## config.mk

```make
export PLATFORM = ihp-sg13g2
export DESIGN_NAME = video_timing_ctrl_flat
export DESIGN_NICKNAME = d
export VERILOG_FILES = /design/src/rtl/video_timing_pkg.sv /design/src/rtl/video_timing_ctrl_if.sv /design/src/rtl/raster_axis_counter.sv /design/src/rtl/video_timing_ctrl.sv /design/src/flat_wrapper.sv
export SDC_FILE = /design/constraint.sdc
export NUM_CORES = 1
export LEC_CHECK = 0
export BUFFER_PORTS_ARGS = -buffer_cell sg13g2_buf_2
export CORE_UTILIZATION = 53
export CTS_CLUSTER_SIZE = 6
export DETAILED_ROUTE_END_ITERATION = 7
export PLACE_DENSITY_LB_ADDON = 0.3
export SLEW_MARGIN = 20
export SYNTH_ARGS = -nofsm -noshare
export SYNTH_HDL_FRONTEND = slang
export SYNTH_SLANG_ARGS = --single-unit
```

## constraint.sdc

```tcl
create_clock -name clock -period 4 [get_ports clock]
set_input_delay 0.4 -clock clock [delete_from_list [all_inputs] [get_ports clock]]
set_output_delay 0.4 -clock clock [all_outputs]
set_load 0.01 [all_outputs]
```

## src/rtl/video_timing_pkg.sv

```systemverilog
// Shared FSM states, raster regions and 1080p60 defaults
// for the video timing controller.
package video_timing_pkg;

  typedef enum logic {IDLE, RUN} state_t;

  typedef enum logic [1:0] {
    ACTIVE,
    FRONT,
    SYNC,
    BACK
  } region_t;

  localparam int DefBusWidth = 12;
  localparam int DefHActive  = 1920;
  localparam int DefHFront   = 88;
  localparam int DefHSync    = 44;
  localparam int DefHBack    = 148;
  localparam int DefVActive  = 1080;
  localparam int DefVFront   = 4;
  localparam int DefVSync    = 5;
  localparam int DefVBack    = 36;

  function automatic region_t region_f(
    input int unsigned count,
    input int unsigned active,
    input int unsigned front,
    input int unsigned sync
  );
    region_t r;
    if (count < active)
      r = ACTIVE;
    else if (count < active + front)
      r = FRONT;
    else if (count < active + front + sync)
      r = SYNC;
    else
      r = BACK;
    return r;
  endfunction

endpackage

```

## src/rtl/video_timing_ctrl_if.sv

```systemverilog
// Raster bundle between the timing controller and its consumers.
// OVERLAY_WINDOW_EN adds the overlay window inputs and winActive.
interface video_timing_if #(
  parameter int busWidth = 12
);

  logic                run;
  logic [busWidth-1:0] hCount;
  logic [busWidth-1:0] vCount;
  logic                hsyncOut;
  logic                vsyncOut;
  logic                deOut;
  logic                frameStart;
  logic                lineStart;
  logic                busy;

`ifdef OVERLAY_WINDOW_EN
  logic [busWidth-1:0] winX;
  logic [busWidth-1:0] winY;
  logic [busWidth-1:0] winW;
  logic [busWidth-1:0] winH;
  logic                winActive;

  modport master (
    input  run, winX, winY, winW, winH,
    output hCount, vCount, hsyncOut, vsyncOut,
    output deOut, frameStart, lineStart, busy,
    output winActive
  );

  modport slave (
    output run, winX, winY, winW, winH,
    input  hCount, vCount, hsyncOut, vsyncOut,
    input  deOut, frameStart, lineStart, busy,
    input  winActive
  );
`else
  modport master (
    input  run,
    output hCount, vCount, hsyncOut, vsyncOut,
    output deOut, frameStart, lineStart, busy
  );

  modport slave (
    output run,
    input  hCount, vCount, hsyncOut, vsyncOut,
    input  deOut, frameStart, lineStart, busy
  );
`endif

endinterface

```

## src/rtl/raster_axis_counter.sv

```systemverilog
// One raster axis: wrap-at-total counter with advance enable
// and the region of the value it will hold after this edge.
module raster_axis_counter
  import video_timing_pkg::*;
#(
  parameter int busWidth = 12,
  parameter int active   = 1920,
  parameter int front    = 88,
  parameter int sync     = 44,
  parameter int back     = 148
) (
  input  logic                clock,
  input  logic                reset,
  input  logic                advance,
  output logic [busWidth-1:0] count,
  output logic [busWidth-1:0] countNext,
  output logic                atLast,
  output region_t             regionNext
);

  localparam int total = active + front + sync + back;
  localparam logic [busWidth-1:0] lastVal = busWidth'(total - 1);

  assign atLast = count == lastVal;

  always_comb begin
    countNext = count;
    if (advance)
      countNext = atLast ? '0 : count + 1'b1;
    regionNext = region_f(32'(countNext), active, front, sync);
  end

  always_ff @(posedge clock) begin
    if (reset)
      count <= '0;
    else
      count <= countNext;
  end

endmodule

```

## src/rtl/video_timing_ctrl.sv

```systemverilog
// Raster sequencer: counters, syncs, DE and strobes, halting on frame edges.
// OVERLAY_WINDOW_EN adds a frame-latched overlay window flag.
module video_timing_ctrl
  import video_timing_pkg::*;
#(
  parameter int busWidth = DefBusWidth,
  parameter int hActive  = DefHActive,
  parameter int hFront   = DefHFront,
  parameter int hSync    = DefHSync,
  parameter int hBack    = DefHBack,
  parameter int vActive  = DefVActive,
  parameter int vFront   = DefVFront,
  parameter int vSync    = DefVSync,
  parameter int vBack    = DefVBack,
  parameter bit syncPol  = 1'b1
) (
  input logic clock,
  input logic reset,
  video_timing_if.master vid
);

  state_t              state;
  state_t              stateNext;
  logic [busWidth-1:0] hNext;
  logic [busWidth-1:0] vNext;
  logic                hLast;
  logic                vLast;
  region_t             hRegNext;
  region_t             vRegNext;
  logic                runNow;
  logic                runNext;
  logic                deNext;
  logic                fsNext;
  logic                lsNext;

  assign runNow = state == RUN;

  raster_axis_counter #(
    .busWidth(busWidth), .active(hActive),
    .front(hFront), .sync(hSync), .back(hBack)
  ) hAxis (
    .clock      (clock),
    .reset      (reset),
    .advance    (runNow),
    .count      (vid.hCount),
    .countNext  (hNext),
    .atLast     (hLast),
    .regionNext (hRegNext)
  );

  raster_axis_counter #(
    .busWidth(busWidth), .active(vActive),
    .front(vFront), .sync(vSync), .back(vBack)
  ) vAxis (
    .clock      (clock),
    .reset      (reset),
    .advance    (runNow && hLast),
    .count      (vid.vCount),
    .countNext  (vNext),
    .atLast     (vLast),
    .regionNext (vRegNext)
  );

  always_ff @(posedge clock) begin
    if (reset)
      state <= IDLE;
    else
      state <= stateNext;
  end

  // run only matters on the last pixel, so frames are never cut short
  always_comb begin
    stateNext = state;
    unique case (state)
      IDLE: if (vid.run) stateNext = RUN;
      RUN:  if (hLast && vLast && !vid.run) stateNext = IDLE;
    endcase
    runNext = stateNext == RUN;
    deNext  = runNext && hRegNext == ACTIVE && vRegNext == ACTIVE;
    lsNext  = runNext && hNext == '0;
    fsNext  = lsNext && vNext == '0;
  end

  always_ff @(posedge clock) begin
    if (reset) begin
      vid.deOut      <= 1'b0;
      vid.frameStart <= 1'b0;
      vid.lineStart  <= 1'b0;
      vid.busy       <= 1'b0;
      vid.hsyncOut   <= ~syncPol;
      vid.vsyncOut   <= ~syncPol;
    end else begin
      vid.deOut      <= deNext;
      vid.frameStart <= fsNext;
      vid.lineStart  <= lsNext;
      vid.busy       <= runNext;
      vid.hsyncOut   <= (runNext && hRegNext == SYNC) ? syncPol : ~syncPol;
      vid.vsyncOut   <= (runNext && vRegNext == SYNC) ? syncPol : ~syncPol;
    end
  end

`ifdef OVERLAY_WINDOW_EN
  logic [busWidth-1:0] wX, wY, wW, wH;
  logic [busWidth-1:0] eX, eY, eW, eH;
  logic                winNext;

  // window inputs are only taken on the frameStart edge
  always_comb begin
    {eX, eY, eW, eH} = {wX, wY, wW, wH};
    if (fsNext)
      {eX, eY, eW, eH} = {vid.winX, vid.winY, vid.winW, vid.winH};
    winNext = deNext
      && hNext >= eX
      && {1'b0, hNext} < {1'b0, eX} + {1'b0, eW}
      && vNext >= eY
      && {1'b0, vNext} < {1'b0, eY} + {1'b0, eH};
  end

  always_ff @(posedge clock) begin
    if (reset) begin
      {wX, wY, wW, wH} <= '0;
      vid.winActive    <= 1'b0;
    end else begin
      {wX, wY, wW, wH} <= {eX, eY, eW, eH};
      vid.winActive    <= winNext;
    end
  end
`endif

endmodule

```

## src/flat_wrapper.sv

```systemverilog
// flat-port wrapper written by rule: the top's interface ports become plain ports
module video_timing_ctrl_flat import video_timing_pkg::*;
#(
  parameter int busWidth = DefBusWidth,
  parameter int hActive  = DefHActive,
  parameter int hFront   = DefHFront,
  parameter int hSync    = DefHSync,
  parameter int hBack    = DefHBack,
  parameter int vActive  = DefVActive,
  parameter int vFront   = DefVFront,
  parameter int vSync    = DefVSync,
  parameter int vBack    = DefVBack,
  parameter bit syncPol  = 1'b1
)
  (clock, reset, vid_run, vid_hCount, vid_vCount, vid_hsyncOut, vid_vsyncOut, vid_deOut, vid_frameStart, vid_lineStart, vid_busy);
  video_timing_if #(.busWidth(busWidth)) vid_i ();
  input logic clock;
  input logic reset;
  input wire logic [$bits(vid_i.run)-1:0] vid_run;
  output wire logic [$bits(vid_i.hCount)-1:0] vid_hCount;
  output wire logic [$bits(vid_i.vCount)-1:0] vid_vCount;
  output wire logic [$bits(vid_i.hsyncOut)-1:0] vid_hsyncOut;
  output wire logic [$bits(vid_i.vsyncOut)-1:0] vid_vsyncOut;
  output wire logic [$bits(vid_i.deOut)-1:0] vid_deOut;
  output wire logic [$bits(vid_i.frameStart)-1:0] vid_frameStart;
  output wire logic [$bits(vid_i.lineStart)-1:0] vid_lineStart;
  output wire logic [$bits(vid_i.busy)-1:0] vid_busy;
  assign vid_i.run = vid_run;
  assign vid_hCount = vid_i.hCount;
  assign vid_vCount = vid_i.vCount;
  assign vid_hsyncOut = vid_i.hsyncOut;
  assign vid_vsyncOut = vid_i.vsyncOut;
  assign vid_deOut = vid_i.deOut;
  assign vid_frameStart = vid_i.frameStart;
  assign vid_lineStart = vid_i.lineStart;
  assign vid_busy = vid_i.busy;
  video_timing_ctrl #(.busWidth(busWidth), .hActive(hActive), .hFront(hFront), .hSync(hSync), .hBack(hBack), .vActive(vActive), .vFront(vFront), .vSync(vSync), .vBack(vBack), .syncPol(syncPol)) u_core (.clock(clock), .reset(reset), .vid(vid_i));
endmodule
```

## ihp-sg13g2_excerpts/config.mk

```make
# From ihp-sg13g2/config.mk (excerpt)
# A value set with ?= is a default, which the design's own settings replace.
export DONT_USE_CELLS += \
sg13g2_lgcp_1 \
sg13g2_sighold \
sg13g2_slgcp_1 \
sg13g2_dfrbp_2
export IO_PLACER_V ?= Metal2
export IO_PLACER_H ?= Metal3
export CORE_MARGIN ?= 17.5
export PLACE_DENSITY ?= 0.65
export MIN_ROUTING_LAYER    ?= Metal2
export MAX_ROUTING_LAYER    ?= Metal5
```

## ihp-sg13g2_excerpts/tech.lef

```lef
# From ihp-sg13g2/lef/sg13g2_tech.lef (excerpt)
LAYER Metal1
  TYPE ROUTING ;
  DIRECTION HORIZONTAL ;
  PITCH 0.42 ;
  WIDTH 0.16 ;
END Metal1
LAYER Metal2
  TYPE ROUTING ;
  DIRECTION VERTICAL ;
  PITCH 0.48 ;
  WIDTH 0.20 ;
END Metal2
LAYER Metal3
  TYPE ROUTING ;
  DIRECTION HORIZONTAL ;
  PITCH 0.42 ;
  WIDTH 0.20 ;
END Metal3
LAYER Metal4
  TYPE ROUTING ;
  DIRECTION VERTICAL ;
  PITCH 0.48 ;
  WIDTH 0.20 ;
END Metal4
LAYER Metal5
  TYPE ROUTING ;
  DIRECTION HORIZONTAL ;
  PITCH 0.42 ;
  WIDTH 0.20 ;
END Metal5
# From ihp-sg13g2/lef/sg13g2_stdcell.lef (excerpt)
SITE CoreSite
  CLASS CORE ;
  SIZE 0.48 BY 3.78 ;
END CoreSite
```

## ihp-sg13g2_excerpts/setRC.tcl

```tcl
# From ihp-sg13g2/setRC.tcl (excerpt)
# Resistance in kohm and capacitance in pF, per um of wire. Final timing uses extracted values instead.
set_layer_rc -layer Metal2 -resistance 2.53519E-03 -capacitance 1.69121E-04
set_layer_rc -layer Metal3 -resistance 1.54329E-03 -capacitance 1.82832E-04
set_layer_rc -layer Metal4 -resistance 6.31424E-04 -capacitance 1.66454E-04
set_layer_rc -layer Metal5 -resistance 6.84051E-04 -capacitance 8.57431E-05
set_wire_rc -signal -resistance 2.07259E-03 -capacitance 1.73072E-04
set_wire_rc -clock -resistance 2.48603E-03 -capacitance 1.44812E-04
```

## ihp-sg13g2_excerpts/cells.lib

```liberty
/* Parts of the Liberty data used for synthesis and timing (excerpt, values as in the source). It
   holds, for a selection of cell families, the type with the most total area after synthesis of run
   1. Some cells of the worst setup path after synthesis of run 1 are included. Delay tables are
   given for some arcs of that path, cut to the rows and columns near its slews and loads. Where
   several tables fit an arc's edges, the slowest sets its delay; tables that set no delay on this
   path are left out. Further tables are examples, with their first few index points only.
   Everything else is left out. */
/* ihp-sg13g2/lib/sg13g2_stdcell_typ_1p20V_25C.lib */
library (sg13g2_stdcell_typ_1p20V_25C) {
  delay_model : table_lookup;
  capacitive_load_unit (1,pf);
  leakage_power_unit : "1pW";
  time_unit : "1ns";
  voltage_unit : "1V";
  nom_temperature : 25;
  nom_voltage : 1.2;
  operating_conditions (sg13g2_stdcell_typ_1p20V_25C) {
    process : 1;
    temperature : 25;
    voltage : 1.2;
  }
  power_lut_template (POWER_7x7ds1) {
    variable_1 : input_transition_time;
    variable_2 : total_output_net_capacitance;
  }
  lu_table_template (TIMING_DELAY_7x7ds1) {
    variable_1 : input_net_transition;
    variable_2 : total_output_net_capacitance;
  }
  power_lut_template (passive_POWER_7x1ds1) {
    variable_1 : input_transition_time;
  }
  cell (sg13g2_dfrbpq_1) {
    area : 48.9888;
    cell_leakage_power : 510.516;
    pin (Q) {
      direction : "output";
      function : "IQ";
    }
    pin (CLK) {
      direction : "input";
      capacitance : 0.00276968;
      rise_capacitance : 0.00296935;
      fall_capacitance : 0.00253673;
      internal_power () {
        rise_power (passive_POWER_7x1ds1) {
          index_1 ("0.0186, 0.0966, 0.174");
          values ( \
            "0.0110468, 0.0106605, 0.0106869" \
          );
        }
      }
    }
    pin (D) {
      direction : "input";
      capacitance : 0.00141962;
      rise_capacitance : 0.00140953;
      fall_capacitance : 0.00142972;
    }
    pin (RESET_B) {
      direction : "input";
      capacitance : 0.00508666;
      rise_capacitance : 0.00509659;
      fall_capacitance : 0.00507838;
    }
    ff (IQ,IQN) {
      clear : "RESET_B'";
      clocked_on : "CLK";
      next_state : "D";
    }
  }
  cell (sg13g2_mux2_1) {
    area : 18.144;
    pin (X) {
      direction : "output";
      function : "(!S*A0)+(S*A1)";
      timing () {
        related_pin : "S";
        timing_sense : negative_unate;
        timing_type : combinational;
        when : "(A0 * !A1)";
        cell_rise (TIMING_DELAY_7x7ds1) {
          index_1 ("0.0186, 0.0966");
          index_2 ("0.001, 0.0234");
          values ( \
            "0.115562, 0.184804", \
            "0.148863, 0.218209" \
          );
        }
      }
    }
    pin (A0) {
      direction : "input";
      capacitance : 0.00278055;
      rise_capacitance : 0.00282301;
      fall_capacitance : 0.00273808;
    }
    pin (A1) {
      direction : "input";
      capacitance : 0.00288461;
      rise_capacitance : 0.0029269;
      fall_capacitance : 0.00284232;
    }
    pin (S) {
      direction : "input";
      capacitance : 0.00505031;
      rise_capacitance : 0.00509659;
      fall_capacitance : 0.00500403;
    }
  }
  cell (sg13g2_nand2_1) {
    area : 7.2576;
    cell_leakage_power : 81.2456;
    pin (Y) {
      direction : "output";
      function : "!(A*B)";
    }
    pin (A) {
      direction : "input";
      capacitance : 0.00288593;
      rise_capacitance : 0.00292764;
      fall_capacitance : 0.00284422;
    }
    pin (B) {
      direction : "input";
      capacitance : 0.00297812;
      rise_capacitance : 0.00309603;
      fall_capacitance : 0.0028602;
    }
  }
  cell (sg13g2_nand4_1) {
    area : 10.8864;
    pin (Y) {
      direction : "output";
      function : "!(A*B*C*D)";
      timing () {
        related_pin : "D";
        timing_sense : negative_unate;
        timing_type : combinational;
        cell_fall (TIMING_DELAY_7x7ds1) {
          index_1 ("0.0186, 0.0966, 0.174");
          index_2 ("0.001, 0.0234, 0.039");
          values ( \
            "0.0829563, 0.26089, 0.383439", \
            "0.108794, 0.289985, 0.412895", \
            "0.1265, 0.313436, 0.436884" \
          );
        }
      }
    }
    pin (A) {
      direction : "input";
      capacitance : 0.00287103;
      rise_capacitance : 0.00290247;
      fall_capacitance : 0.00283958;
    }
    pin (B) {
      direction : "input";
      capacitance : 0.00301034;
      rise_capacitance : 0.00310698;
      fall_capacitance : 0.00291369;
    }
    pin (C) {
      direction : "input";
      capacitance : 0.00302907;
      rise_capacitance : 0.00313842;
      fall_capacitance : 0.00291972;
    }
    pin (D) {
      direction : "input";
      capacitance : 0.00299934;
      rise_capacitance : 0.00312127;
      fall_capacitance : 0.00287742;
    }
  }
  cell (sg13g2_nor2_1) {
    area : 7.2576;
    cell_leakage_power : 82.9235;
    pin (Y) {
      direction : "output";
      function : "!(A+B)";
    }
    pin (A) {
      direction : "input";
      capacitance : 0.00304068;
      rise_capacitance : 0.00301218;
      fall_capacitance : 0.00306918;
    }
    pin (B) {
      direction : "input";
      capacitance : 0.00291906;
      rise_capacitance : 0.00299277;
      fall_capacitance : 0.00284534;
    }
  }
  cell (sg13g2_nor3_2) {
    area : 16.3296;
    pin (Y) {
      direction : "output";
      function : "!(A+B+C)";
      timing () {
        related_pin : "A";
        timing_sense : negative_unate;
        timing_type : combinational;
        cell_fall (TIMING_DELAY_7x7ds1) {
          index_1 ("0.0186, 0.0966, 0.174");
          index_2 ("0.001, 0.0468");
          values ( \
            "0.0262725, 0.0810748", \
            "0.0566135, 0.128272", \
            "0.0743555, 0.164919" \
          );
        }
      }
    }
    pin (A) {
      direction : "input";
      capacitance : 0.00575969;
      rise_capacitance : 0.00569391;
      fall_capacitance : 0.00582547;
    }
    pin (B) {
      direction : "input";
      capacitance : 0.0057518;
      rise_capacitance : 0.00575015;
      fall_capacitance : 0.00575344;
    }
    pin (C) {
      direction : "input";
      capacitance : 0.00557185;
      rise_capacitance : 0.00574315;
      fall_capacitance : 0.00540054;
    }
  }
  cell (sg13g2_xnor2_1) {
    area : 14.5152;
    pin (Y) {
      direction : "output";
      function : "!(A^B)";
      timing () {
        related_pin : "B";
        timing_sense : positive_unate;
        timing_type : combinational;
        when : "A";
        cell_rise (TIMING_DELAY_7x7ds1) {
          index_1 ("0.174, 0.3294");
          index_2 ("0.001, 0.0234");
          values ( \
            "0.121679, 0.190904", \
            "0.151833, 0.223555" \
          );
        }
      }
    }
    pin (A) {
      direction : "input";
      capacitance : 0.00562179;
      rise_capacitance : 0.00565498;
      fall_capacitance : 0.0055886;
    }
    pin (B) {
      direction : "input";
      capacitance : 0.00508831;
      rise_capacitance : 0.00510961;
      fall_capacitance : 0.00506701;
    }
  }
  cell (sg13g2_xor2_1) {
    area : 14.5152;
    cell_leakage_power : 184.817;
    pin (X) {
      direction : "output";
      function : "(A^B)";
      internal_power () {
        related_pin : "B";
        rise_power (POWER_7x7ds1) {
          index_1 ("0.0186, 0.0966");
          index_2 ("0.001, 0.0234");
          values ( \
            "0.00742155, 0.00698425", \
            "0.00669373, 0.00663575" \
          );
        }
      }
    }
    pin (A) {
      direction : "input";
      capacitance : 0.00574527;
      rise_capacitance : 0.00581365;
      fall_capacitance : 0.00567688;
    }
    pin (B) {
      direction : "input";
      capacitance : 0.00513561;
      rise_capacitance : 0.00521677;
      fall_capacitance : 0.00505445;
    }
  }
}
```

### Yosys cells after proc, flatten, opt, wreduce, memory -nomap -nowiden

Cells that the tools add are included.

* register bits: 30
* bits of input ports: 3
* output and inout port bits: 30
* logic and storage cells: 50

* add/subtract/negate cells: 2
* order comparisons: 6
* equal/unequal tests: 4
* multiplexer cells: 15
* bitwise operators: 1
* reduce and logical (&&, ||, !) cells: 14

Operators with widths (number)
* $lt 12x11->1 const B: 5
* $mux 12: 4
* $add 12x1->12 const B: 2
* $logic_not 12->1: 2
* $eq 12x11->1 const B: 1
* $eq 12x12->1 const B: 1
* $lt 12x12->1 const B: 1
* $logic_and 1x1->1: 9
* $mux 2: 4
* $mux 1: 6
* $eq 2x2->1 const B: 2
* $logic_not 2->1: 2
* $pmux 1 s2: 1
* $logic_not 1->1: 1
* $not 1->1: 1

### Longest topological paths before layout

Gate-level depths: netlist of run 1.

* depth in word-level cells: 10
* depth in mapped cells: 9
* gate-level depth less buffers: 7

### By module

Synthesis of run 1 repeated with hierarchy kept, for this count alone.

* cell total of the unflattened synthesis: 231
* area, all modules: 3487.1 um^2

Modules (own cells, without submodules)
* raster_axis_counter (u_core.vAxis): instances 1, cells each 109, area each 1565.7 um^2, seq. area each 587.9 um^2
* raster_axis_counter (u_core.hAxis): instances 1, cells each 94, area each 1411.5 um^2, seq. area each 587.9 um^2
* video_timing_ctrl: instances 1, cells each 28, area each 509.8 um^2, seq. area each 293.9 um^2

### Worst setup path after synthesis of run 1

No wires, ideal clock.

* kind: register -> register
* start point: register, netlist name u_core.vid.busy
* end point: register, netlist name u_core.vid.vsyncOut
* library setup time: 0.120 ns
* data arrival time: 1.328 ns
* required time: 3.880 ns
* path slack: 2.551 ns
* stages on the path, launching flop included: 8
* path buffers: 0
* period minus slack after synthesis: 1.449 ns
* cells stage by stage: dfrbpq_1 > nand4_1 > or2_1 > nor4_2 > xnor2_1 > nor3_2 > mux2_1 > and4_1

### Worst setup path in the final report of run 1

* start point: register u_core.hAxis.count[7]
* end point: register, netlist name u_core.vid.vsyncOut

* word-level cells in the longest chain between the ends: 10
* elaborated cells on any way between the ends: 16
* classes of those cells: order compare (3); eq/ne (2); mux (7); reduce/logical (4)

RTL lines
* start: declaration: RTL line raster_axis_counter.sv:15 `output logic [busWidth-1:0] count,`
* start signal: assignment: RTL line raster_axis_counter.sv:37 `count <= countNext;`
* $eq 12x12->1 *: RTL line raster_axis_counter.sv:24 `assign atLast = count == lastVal;`
* $logic_and 1x1->1: RTL line video_timing_ctrl.sv:57 `.advance (runNow && hLast),`
* $mux 12: RTL line raster_axis_counter.sv:28 `if (advance)`
* $lt 12x11->1: RTL line video_timing_pkg.sv:35 `else if (count < active + front + sync)`
* $mux 1: RTL line video_timing_pkg.sv:35
* $mux 2: RTL line video_timing_pkg.sv:33 `else if (count < active + front)`
* $mux 2: RTL line video_timing_pkg.sv:31 `if (count < active)`
* $eq 2x2->1: RTL line video_timing_ctrl.sv:98 `vid.vsyncOut <= (runNext && vRegNext == SYNC) ? syncPol : ~syncPol;`
* $logic_and 1x1->1 *: RTL line video_timing_ctrl.sv:98
* $mux 1 *: RTL line video_timing_ctrl.sv:98

Every way passes the cells marked *; elsewhere a longest branch is shown, timed or not.
A chain may end at the register's enable or synchronous reset.

### Use of the excerpt's cells after synthesis of run 1

Instances and area
* dfrbpq_1: number 30, area 1469.7 um^2
* xor2_1: number 16, area 232.2 um^2
* nor2_1: number 27, area 196.0 um^2
* xnor2_1: number 10, area 145.2 um^2
* nand2_1: number 19, area 137.9 um^2
* nand4_1: number 4, area 43.5 um^2
* mux2_1: number 2, area 36.3 um^2
* nor3_2: number 2, area 32.7 um^2
* types not in the excerpt (24): number 85, area 898.0 um^2
* total: number 195, area 3191.4 um^2

### Cell delays on the worst setup path before layout of run 1

No wires, ideal clock.

* kind: register -> register
* clock arrival at the launching flip-flop: 0.0000 ns

Arc by arc
* dfrbpq_1: arc CLK -> Q, edge in and out rise -> rise, input transition 0.0000 ns, fanout 9, output load 0.0358 pF, cell delay 0.2467 ns, output arrival 0.2467 ns
* nand4_1: arc D -> Y, edge in and out rise -> fall, input transition 0.1526 ns, fanout 5, output load 0.0152 pF, cell delay 0.2387 ns, output arrival 0.4855 ns
* or2_1: arc A -> X, edge in and out fall -> fall, input transition 0.2056 ns, fanout 4, output load 0.0158 pF, cell delay 0.1935 ns, output arrival 0.6790 ns
* nor4_2: arc D -> Y, edge in and out fall -> rise, input transition 0.0677 ns, fanout 4, output load 0.0145 pF, cell delay 0.1595 ns, output arrival 0.8385 ns
* xnor2_1: arc B -> Y, edge in and out rise -> rise, input transition 0.1843 ns, fanout 2, output load 0.0079 pF, cell delay 0.1451 ns, output arrival 0.9837 ns
* nor3_2: arc A -> Y, edge in and out rise -> fall, input transition 0.1192 ns, fanout 1, output load 0.0050 pF, cell delay 0.0686 ns, output arrival 1.0522 ns
* mux2_1: arc S -> X, edge in and out fall -> rise, input transition 0.0425 ns, fanout 1, output load 0.0026 pF, cell delay 0.1306 ns, output arrival 1.1828 ns
* and4_1: arc D -> X, edge in and out rise -> rise, input transition 0.0312 ns, fanout 1, output load 0.0014 pF, cell delay 0.1457 ns, output arrival 1.3285 ns

* data arrival time: 1.3285 ns
* required time: 3.8797 ns
* path slack: 2.5512 ns

==> results of run 1 <==
-- final cells by class --
type | count | area, sq um
Fill cell | 307 | 2030
Multi-Input combinational cell | 155 | 1630
Sequential cell | 30 | 1470
Timing Repair Buffer | 40 | 348
Tie cell | 30 | 218
Clock buffer | 9 | 131
Clock inverter | 2 | 10.9
Inverter | 2 | 10.9
-- where the power goes --
part           switching, mW  internal, mW  total [mW]
clock network         0.0728        0.0835       0.156
logic                 0.0114       0.00659      0.0180
registers            0.00253         0.411       0.414
-- stage by stage --
stage                     instance area (sq um)  util [%]  power [mW]
after floorplan                            3400         -       0.429
after CTS                                  3820      65.3       0.593
after detailed placement                   3670      62.9       0.436
after global placement                     3670      62.9       0.436
final                                      3820      65.3       0.588
after global routing                       3820      65.3       0.611
-- flip-flops by register name, summed over array words and instances, names as in the netlist --
register               flops
u_core.hAxis.count        12
u_core.vAxis.count        12
u_core.vid.busy            1
u_core.vid.deOut           1
u_core.vid.frameStart      1
u_core.vid.hsyncOut        1
u_core.vid.lineStart       1
u_core.vid.vsyncOut        1
-- worst min path at each step --
stage / startpoint / end / slack, ns / cells past startpoint
after floorplan: u_core.vAxis.count[0]$_SDFF_PP0_ / u_core.vAxis.count[0]$_SDFF_PP0_ / 0.35 / 2
after global placement: u_core.vAxis.count[0]$_SDFF_PP0_ / u_core.vAxis.count[0]$_SDFF_PP0_ / 0.34 / 2
after detailed placement: u_core.vAxis.count[0]$_SDFF_PP0_ / u_core.vAxis.count[0]$_SDFF_PP0_ / 0.35 / 2
after CTS: reset / u_core.vAxis.count[0]$_SDFF_PP0_ / 0.33 / 2
after global routing: reset / u_core.vAxis.count[0]$_SDFF_PP0_ / 0.32 / 2
final: reset / u_core.vAxis.count[0]$_SDFF_PP0_ / 0.34 / 2
-- synthesized netlist by cell type (3+ instances only) --
cell	number
nand2_1	19
nor2b_1	6
and2_1	6
o21ai_1	6
nand3_1	10
or3_1	3
buf_4	3
a21oi_1	9
xor2_1	16
nor4_2	3
a22oi_1	3
xnor2_1	10
nor2_1	27
nor3_1	10
or2_1	3
nand4_1	4
dfrbpq_1	30
and4_1	6
-- cell families (layout without fill, tap and decap cells) --
family | count (synthesis) | in the layout | share of synthesized area [%]
other cells | 1 | 30 | 0.227
mux | 2 | 2 | 1.14
buf+inv | 9 | 53 | 2.73
compound gates | 21 | 21 | 6.53
xor+xnor | 26 | 26 | 11.8
flops | 30 | 30 | 46.1
simple gates | 106 | 106 | 31.5
-- routing by layer --
layer   share of wire [%]  routed length, microns  vias up  GRT usage (%)
Metal5                  0                       0        -              0
Metal1                  -                       -      814              -
Metal2                 55                    3050      641           17.9
Metal4                3.8                     212        0          0.420
Metal3                 41                    2280       32           9.04
-- critical path, stage by stage (launching register included) --
cell,delay (ns)
dfrbpq_1,0.25
nor2b_1,0.16
nand4_1,0.22
buf_1,0.19
nor3_1,0.24
xor2_1,0.20
nand3b_1,0.16
a21oi_1,0.11
and4_1,0.15
==> impl_metrics.csv, run 1 <==
group,metric,value,unit
floorplanning,core_area,5840,sq um
finish,drive_gt1_share,17.9,%
synth,synthesis.instances,195,
synth,syn_area,3190,sq um
clock_network,clock_sinks,30,
global_routing,track_usage,6.54,%
worst_setup_path,cp-startpoint,"u_core.hAxis.count[7]$_SDFF_PP0_",
routing,ant_nets,0,
routing,drc_errors,0,
sta,drv_fanout,0,
placement,io_buffers,32,
finish,num-nets-final,271,
min_path,holdCritPathClass,"input pin to flop",
worst_setup_path,cp_max_fo,7,
global_routing,first_global_vias,1482,
sta,drv_slew,0,
global_routing,antenna_found_initial,0,
floorplanning,io_pins,33,
floorplanning,rows,20,
worst_setup_path,reg2reg_from,"u_core.hAxis.count[7]$_SDFF_PP0_",
worst_setup_path,required,4.10,ns
sta,min_period_over_period,44.9,%
synth,yosys.area.top_type_share,46.1,%
sta,max_slew_margin,88.8,%
placement,dp_cells,257,
routing,drt-vias-per-instance,5.55,
run,drv_cap,0,
worst_setup_path,worst_ep_arrival_time,1.89,ns
worst_setup_path,worstSetupPathType,"flop to flop",
synth,ys_seq_area_share,46.1,%
power,ir_worst_vdd,1080,uV
power,p_leak,142,nW
routing,wire_per_inst,20.7,microns
power,power_density,154,nW/um^2
synth,synth_top_area_cell,"dfrbpq_1",
sta,max_freq,557,MHz
clock_network,postCtsSetupBuffers,0,
routing,first_pass_iters,4,
clock_network,cts_tree,"done",
sta,holdWs,0.336,ns
placement,dp_hpwl,4380,microns
worst_setup_path,endpoint,"u_core.vid.vsyncOut$_SDFF_PP0_",
finish,final_common_cell,"buf_2",
sta,final.setup_skew,0.00575,ns
sta,rsz0062_at_grt,"false",
floorplanning,dieArea,12700,sq um
placement,place_congestion,0.473,
routing,wirelength,5550,microns
sta,tns,0,ns
floorplanning,dieHeight,113,microns
run_status,status,"finished clean",
sta,hold_violations,0,
clock_network,path_clk_slew,0.04,ns
floorplanning,start_util,54.6,%
synth,ys_seq_elements,30,
clock_network,hold_buffers,0,
synth,syn_avg_cell_area,16.4,sq um
global_routing,grt_max_degree,9,
clock_network,clockBufferDepth,2,
global_routing,grt_overflow_total,0,
synth,synth_ff_type,"dfrbpq_1",
finish,fin_cells,268,
worst_setup_path,r2r_end,"u_core.vid.vsyncOut$_SDFF_PP0_",
floorplanning,n_tap_cell,0,
clock_network,cts_resized,0,
worst_setup_path,rr_worst_depth,8,
clock_network,ctsHtreeMaxLevel,3,
worst_setup_path,reg2reg_slack,2.20,ns
finish,mostFrequentLayoutCells,"32 x buf_2, 30 x dfrbpq_1, 30 x tiehi, 27 x nor2_1, 19 x nand2_1",
global_routing,grt_pass1_wl,8910,microns
routing,drt-initial-drc-count,76,
finish,n_antenna_cell,0,
sta,setup_ws,2.20,ns
clock_network,clock_latency,0.22,ns
floorplanning,die_w,113,microns
worst_setup_path,end_kind,"flop",
sta,tightest_slew,0.282,ns
finish,syn_to_final_growth,19.6,%
synth,netlist-cell-type-count,32,
clock_network,numCtsBuffers,9,
worst_setup_path,cp-start-kind,"flop",
sta,finalSetupViolations,0,
placement,dp_slack,2.28,ns
sta,fin_crit,1.80,ns
synth,ys_warn_count,1,
routing,vias,1487,
clock_network,cts_root_buffer,"buf_4",
synth,synth_area_leaders,"dfrbpq_1 46%, xor2_1 7.3%, nor2_1 6.1%",
(Power assumes the default switching activity.)
==> run 2, diff against run 1 <==
- CORE_UTILIZATION: 53 -> 51
- clock period: 4 -> 1.5 ns (I/O delays scaled with it)
==> impl_metrics.csv, run 2 (synthesis results as in run 1) <==
group,metric,value,unit
finish,num-nets-final,299,
routing,vias,1600,
sta,hold_violations,0,
sta,max_freq,691,MHz
routing,wirelength,6060,microns
power,ir_worst_vdd,6880,uV
floorplanning,core_area,5950,sq um
finish,largestRegisters,"u_core.hAxis.count: 12 flops, u_core.vAxis.count: 12 flops",
routing,ant_nets,0,
sta,drv_fanout,0,
clock_network,clockBufferDepth,2,
worst_setup_path,worstSetupPathType,"flop to flop",
worst_setup_path,cp_cell_sequence,"nor3_2, nand4_1, buf_2, nor4_2, xnor2_1, nand2b_2, a21oi_1, and4_1",
global_routing,grt_max_degree,9,
clock_network,numCtsBuffers,9,
global_routing,antenna_found_initial,0,
sta,final.setup_skew,0.00707,ns
floorplanning,start_util,53.6,%
run_status,status,"finished clean",
worst_setup_path,slowest_stage,"nor4_2",
min_path,holdCritPathClass,"input pin to flop",
placement,dp_hpwl,4710,microns
routing,drt-initial-drc-count,70,
floorplanning,dieArea,13000,sq um
power,p_leak,136,nW
clock_network,cts_tree,"done",
finish,num-fill-cells,304,
clock_network,clock_sinks,30,
routing,highest_layer,"Metal5",
routing,metal3_length,2580,microns
global_routing,track_usage,6.73,%
floorplanning,rows,20,
finish,n_antenna_cell,0,
worst_setup_path,end_kind,"flop",
worst_setup_path,required,1.60,ns
clock_network,path_clk_slew,0.04,ns
finish,final_common_cell,"buf_2",
routing,drc_errors,0,
worst_setup_path,cp_slowest_stage_delay,0.21,ns
clock_network,ctsHtreeMaxLevel,3,
worst_setup_path,cp-start-kind,"flop",
sta,min_period_over_period,96.5,%
sta,max_slew_margin,90.5,%
routing,first_pass_iters,5,
clock_network,clock_latency,0.22,ns
sta,tightest_slew,0.238,ns
floorplanning,io_pins,33,
sta,rsz0062_at_grt,"true",
worst_setup_path,worst_ep_arrival_time,1.55,ns
global_routing,grt_overflow_total,0,
floorplanning,dieHeight,114,microns
power,power,1.56,mW
placement,io_buffers,32,
finish,syn_to_final_growth,27.2,%
routing,drt-vias-per-instance,5.41,
finish,drive_gt1_share,20.6,%
clock_network,hold_buffers,0,
floorplanning,die_w,114,microns
finish,final_util,68.2,%
sta,drv_slew,0,
worst_setup_path,cp_max_fo,6,
floorplanning,n_tap_cell,0,
sta,setup_ws,0.0524,ns
placement,place_congestion,0.468,
routing,dr_wl_metal4,177,microns
global_routing,grt_pass1_wl,9400,microns
clock_network,cts_root_buffer,"buf_4",
placement,dp_slack,-0.0614,ns
power,power_density,385,nW/um^2
sta,finalSetupViolations,0,
routing,wl_metal2,3290,microns
finish,mostFrequentLayoutCells,"36 x buf_2, 31 x buf_1, 30 x tiehi, 29 x dfrbpq_1, 24 x nor2_1",
sta,fin_crit,1.45,ns
global_routing,first_global_vias,1588,
run,drv_cap,0,
routing,wire_per_inst,20.5,microns
## run 2: cell type report
cell class,instances,area (sq um),area share (%)
clock inverters,2,10.9,0.268
inverters,2,10.9,0.268
clock buffers,9,131,3.22
flip-flops and latches,30,1470,36.3
tie cells,30,218,5.36
repair buffers,68,566,13.9
multi-input cells,155,1650,40.7
## run 2: routing by layer
metal | vias up | GRT usage (%)
Metal5 | - | 0
Metal4 | 4 | 0
Metal3 | 41 | 10.6
Metal2 | 684 | 17.1
Metal1 | 871 | -
## run 2: what timing repair did
action                                  4_1_cts  5_1_grt
resized for setup                             1       10
setup buffers                                 0        8
endpoints found under the setup margin        1        7
pin swaps                                     1       13
## run 2: critical path: cells and delay by family, from the launching register on
kind | cells | cell delay, ns
and+or+nand+nor | 5 | 0.77
DFF | 1 | 0.19
buffers and inverters | 1 | 0.14
xor gates and xnor gates | 1 | 0.15
AOI/OAI and AO/OA | 1 | 0.08
## run 2: worst paths after layout
kind                                       to  cells past startpoint  slack, ns                        startpoint
max            u_core.vid.vsyncOut$_SDFF_PP0_                      8       0.05  u_core.hAxis.count[9]$_SDFF_PP0_
min          u_core.hAxis.count[9]$_SDFF_PP0_                      2       0.11                             reset
max reg2reg    u_core.vid.vsyncOut$_SDFF_PP0_                      8       0.05  u_core.hAxis.count[9]$_SDFF_PP0_
min reg2reg  u_core.vAxis.count[9]$_SDFF_PP0_                      2       0.36  u_core.vAxis.count[9]$_SDFF_PP0_
## run 2: where the power goes
part           switching [mW]  internal [mW]
logic                  0.0342         0.0194
registers             0.00343           1.10
clock network           0.186          0.223
total                   0.224           1.34
## run 2: through the flow
step	TNS [ns]	instance area (sq um)	std cells	hold WS [ns]
floorplan	0	3400	224	0.278
global placement	-0.0233	3820	277	0.339
detailed placement	-0.0614	3820	277	0.343
CTS	0	3960	288	0.105
global route	-0.184	4060	296	0.101
finish	0	4060	296	0.109
==> run 3, diff against run 2 <==
- CORE_MARGIN: default -> 20
==> impl_metrics.csv, run 3 (synthesis results as in run 1) <==
group,metric,value,unit
sta,drv_slew,0,
clock_network,path_clk_slew,0.04,ns
global_routing,track_usage,6.20,%
sta,max_freq,690,MHz
finish,largestRegisters,"u_core.hAxis.count: 12 flops, u_core.vAxis.count: 12 flops",
clock_network,numCtsBuffers,9,
worst_setup_path,reg2reg_from,"u_core.hAxis.count[9]$_SDFF_PP0_",
sta,tightest_slew,0.229,ns
worst_setup_path,end_kind,"flop",
power,p_leak,135,nW
floorplanning,die_w,119,microns
finish,fin_cells,288,
routing,vias,1558,
finish,final_common_cell,"buf_2",
worst_setup_path,cp-startpoint,"u_core.hAxis.count[9]$_SDFF_PP0_",
routing,wire_per_inst,20.4,microns
global_routing,grt_pass1_wl,9450,microns
finish,syn_to_final_growth,25.4,%
routing,dr_wl_metal4,125,microns
finish,n_antenna_cell,0,
sta,rsz0062_at_grt,"true",
sta,max_slew_margin,90.9,%
worst_setup_path,required,1.60,ns
finish,final-seq-area,1480,sq um
global_routing,first_global_vias,1535,
floorplanning,dieArea,14200,sq um
worst_setup_path,cp-start-kind,"flop",
clock_network,clock_sinks,30,
finish,multi_input_area,1650,sq um
routing,wl_metal2,3160,microns
sta,tns,0,ns
routing,ant_nets,0,
placement,dp_hpwl,4680,microns
floorplanning,core_area,5950,sq um
finish,design_area,4000,sq um
floorplanning,io_pins,33,
routing,drc_errors,0,
sta,min_period_over_period,96.6,%
finish,mostFrequentLayoutCells,"36 x buf_2, 30 x tiehi, 26 x dfrbpq_1, 25 x nor2_1, 24 x buf_1",
worst_setup_path,worstSetupPathType,"flop to flop",
clock_network,clockBufferDepth,2,
worst_setup_path,cp_max_fo,6,
finish,final_util,67.3,%
clock_network,cts_root_buffer,"buf_4",
routing,first_pass_iters,4,
worst_setup_path,r2r_end,"u_core.vid.vsyncOut$_SDFF_PP0_",
global_routing,grt_max_degree,9,
routing,wirelength,5890,microns
clock_network,cts_tree,"done",
floorplanning,n_tap_cell,0,
placement,io_buffers,32,
worst_setup_path,endpoint,"u_core.vid.vsyncOut$_SDFF_PP0_",
floorplanning,start_util,53.6,%
finish,drive_gt1_share,21.9,%
sta,fin_crit,1.45,ns
clock_network,hold_buffers,0,
min_path,holdCritPathClass,"input pin to flop",
clock_network,clock_latency,0.22,ns
run_status,status,"finished clean",
global_routing,antenna_found_initial,0,
floorplanning,dieHeight,119,microns
power,ir_worst_vdd,3590,uV
worst_setup_path,rr_worst_depth,8,
clock_network,ctsHtreeMaxLevel,3,
sta,final.setup_skew,0.00306,ns
routing,metal3_length,2580,microns
placement,dp_cells,275,
power,power_density,390,nW/um^2
routing,drt-initial-drc-count,68,
run,drv_cap,0,
routing,drt-vias-per-instance,5.41,
floorplanning,rows,20,
sta,hold_violations,0,
finish,num-fill-cells,324,
worst_setup_path,reg2reg_slack,0.05,ns
worst_setup_path,worst_ep_arrival_time,1.55,ns
finish,num-nets-final,291,
sta,finalSetupViolations,0,
sta,drv_fanout,0,
placement,dpl_cell_area,3800,sq um
placement,place_congestion,0.476,
global_routing,grt_overflow_total,0,
==> run 3: cell count changes in the layout (fill, tap and decap cells not counted), moves of 2 or more <==
| cell | delta |
|---|---|
| dfrbpq_2 | +3 |
| dfrbpq_1 | -3 |
| nand2_2 | -2 |
| buf_1 | -7 |
| nand2_1 | +2 |
==> run 3: layer usage <==
metal	global-route usage (%)	share of wire (%)
Metal4	0	2.1
Metal2	16.8	54
Metal3	9.09	44
Metal5	0	0.39
==> run 3: timing repair <==
| item | in CTS | in global routing |
|---|---|---|
| pin swaps | 0 | 5 |
| gates resized for setup | 1 | 14 |
| setup endpoints to repair | 1 | 6 |
| setup buffers | 0 | 2 |
==> run 3: final cells by class <==
type	instances	area share (%)
clock buffers	9	3.26
clock inverters	2	0.272
inverters	2	0.272
multi-input cells	155	41.3
flip-flops and latches	30	36.9
tie cells	30	5.44
repair buffers	60	12.5
==> run 3: how the worst min path moves through the flow <==
stage / endpoint / slack (ns) / from / depth (start not counted)
floorplan: u_core.vid.busy$_SDFF_PP0_ / 0.28 / vid_run / 2
finish: u_core.hAxis.count[8]$_SDFF_PP0_ / 0.11 / reset / 2
CTS: u_core.hAxis.count[8]$_SDFF_PP0_ / 0.10 / reset / 2
global route: u_core.hAxis.count[10]$_SDFF_PP0_ / 0.1 / reset / 2
global placement: u_core.hAxis.count[5]$_SDFF_PP0_ / 0.33 / reset / 2
detailed placement: u_core.hAxis.count[8]$_SDFF_PP0_ / 0.34 / reset / 2
==> run 3: power by group <==
| group | total (mW) | internal [mW] | switching [mW] |
|---|---|---|---|
| logic | 0.0556 | 0.0196 | 0.0360 |
| clock network | 0.404 | 0.222 | 0.182 |
| registers | 1.10 | 1.10 | 0.00295 |
| total | 1.56 | 1.34 | 0.221 |
==> run 3: stage by stage <==
| stage | hold slack [ns] | power [mW] | setup WS, ns |
|---|---|---|---|
| 2_1_floorplan | 0.278 | 1.14 | 0.0512 |
| 4_1_cts | 0.105 | 1.57 | 0.00156 |
| 5_1_grt | 0.0977 | 1.62 | -0.0361 |
| 3_3_place_gp | 0.329 | 1.16 | -0.0511 |
| 3_5_place_dp | 0.338 | 1.17 | -0.0655 |
| 6_report | 0.108 | 1.56 | 0.0503 |
==> run 3: worst max-delay path, stage by stage, from the launching register on <==
cell	delay, ns
dfrbpq_2	0.19
nor3_2	0.12
nand4_1	0.13
buf_2	0.14
nor4_2	0.21
a22oi_1	0.14
nand3b_1	0.15
a21oi_1	0.10
and4_1	0.15
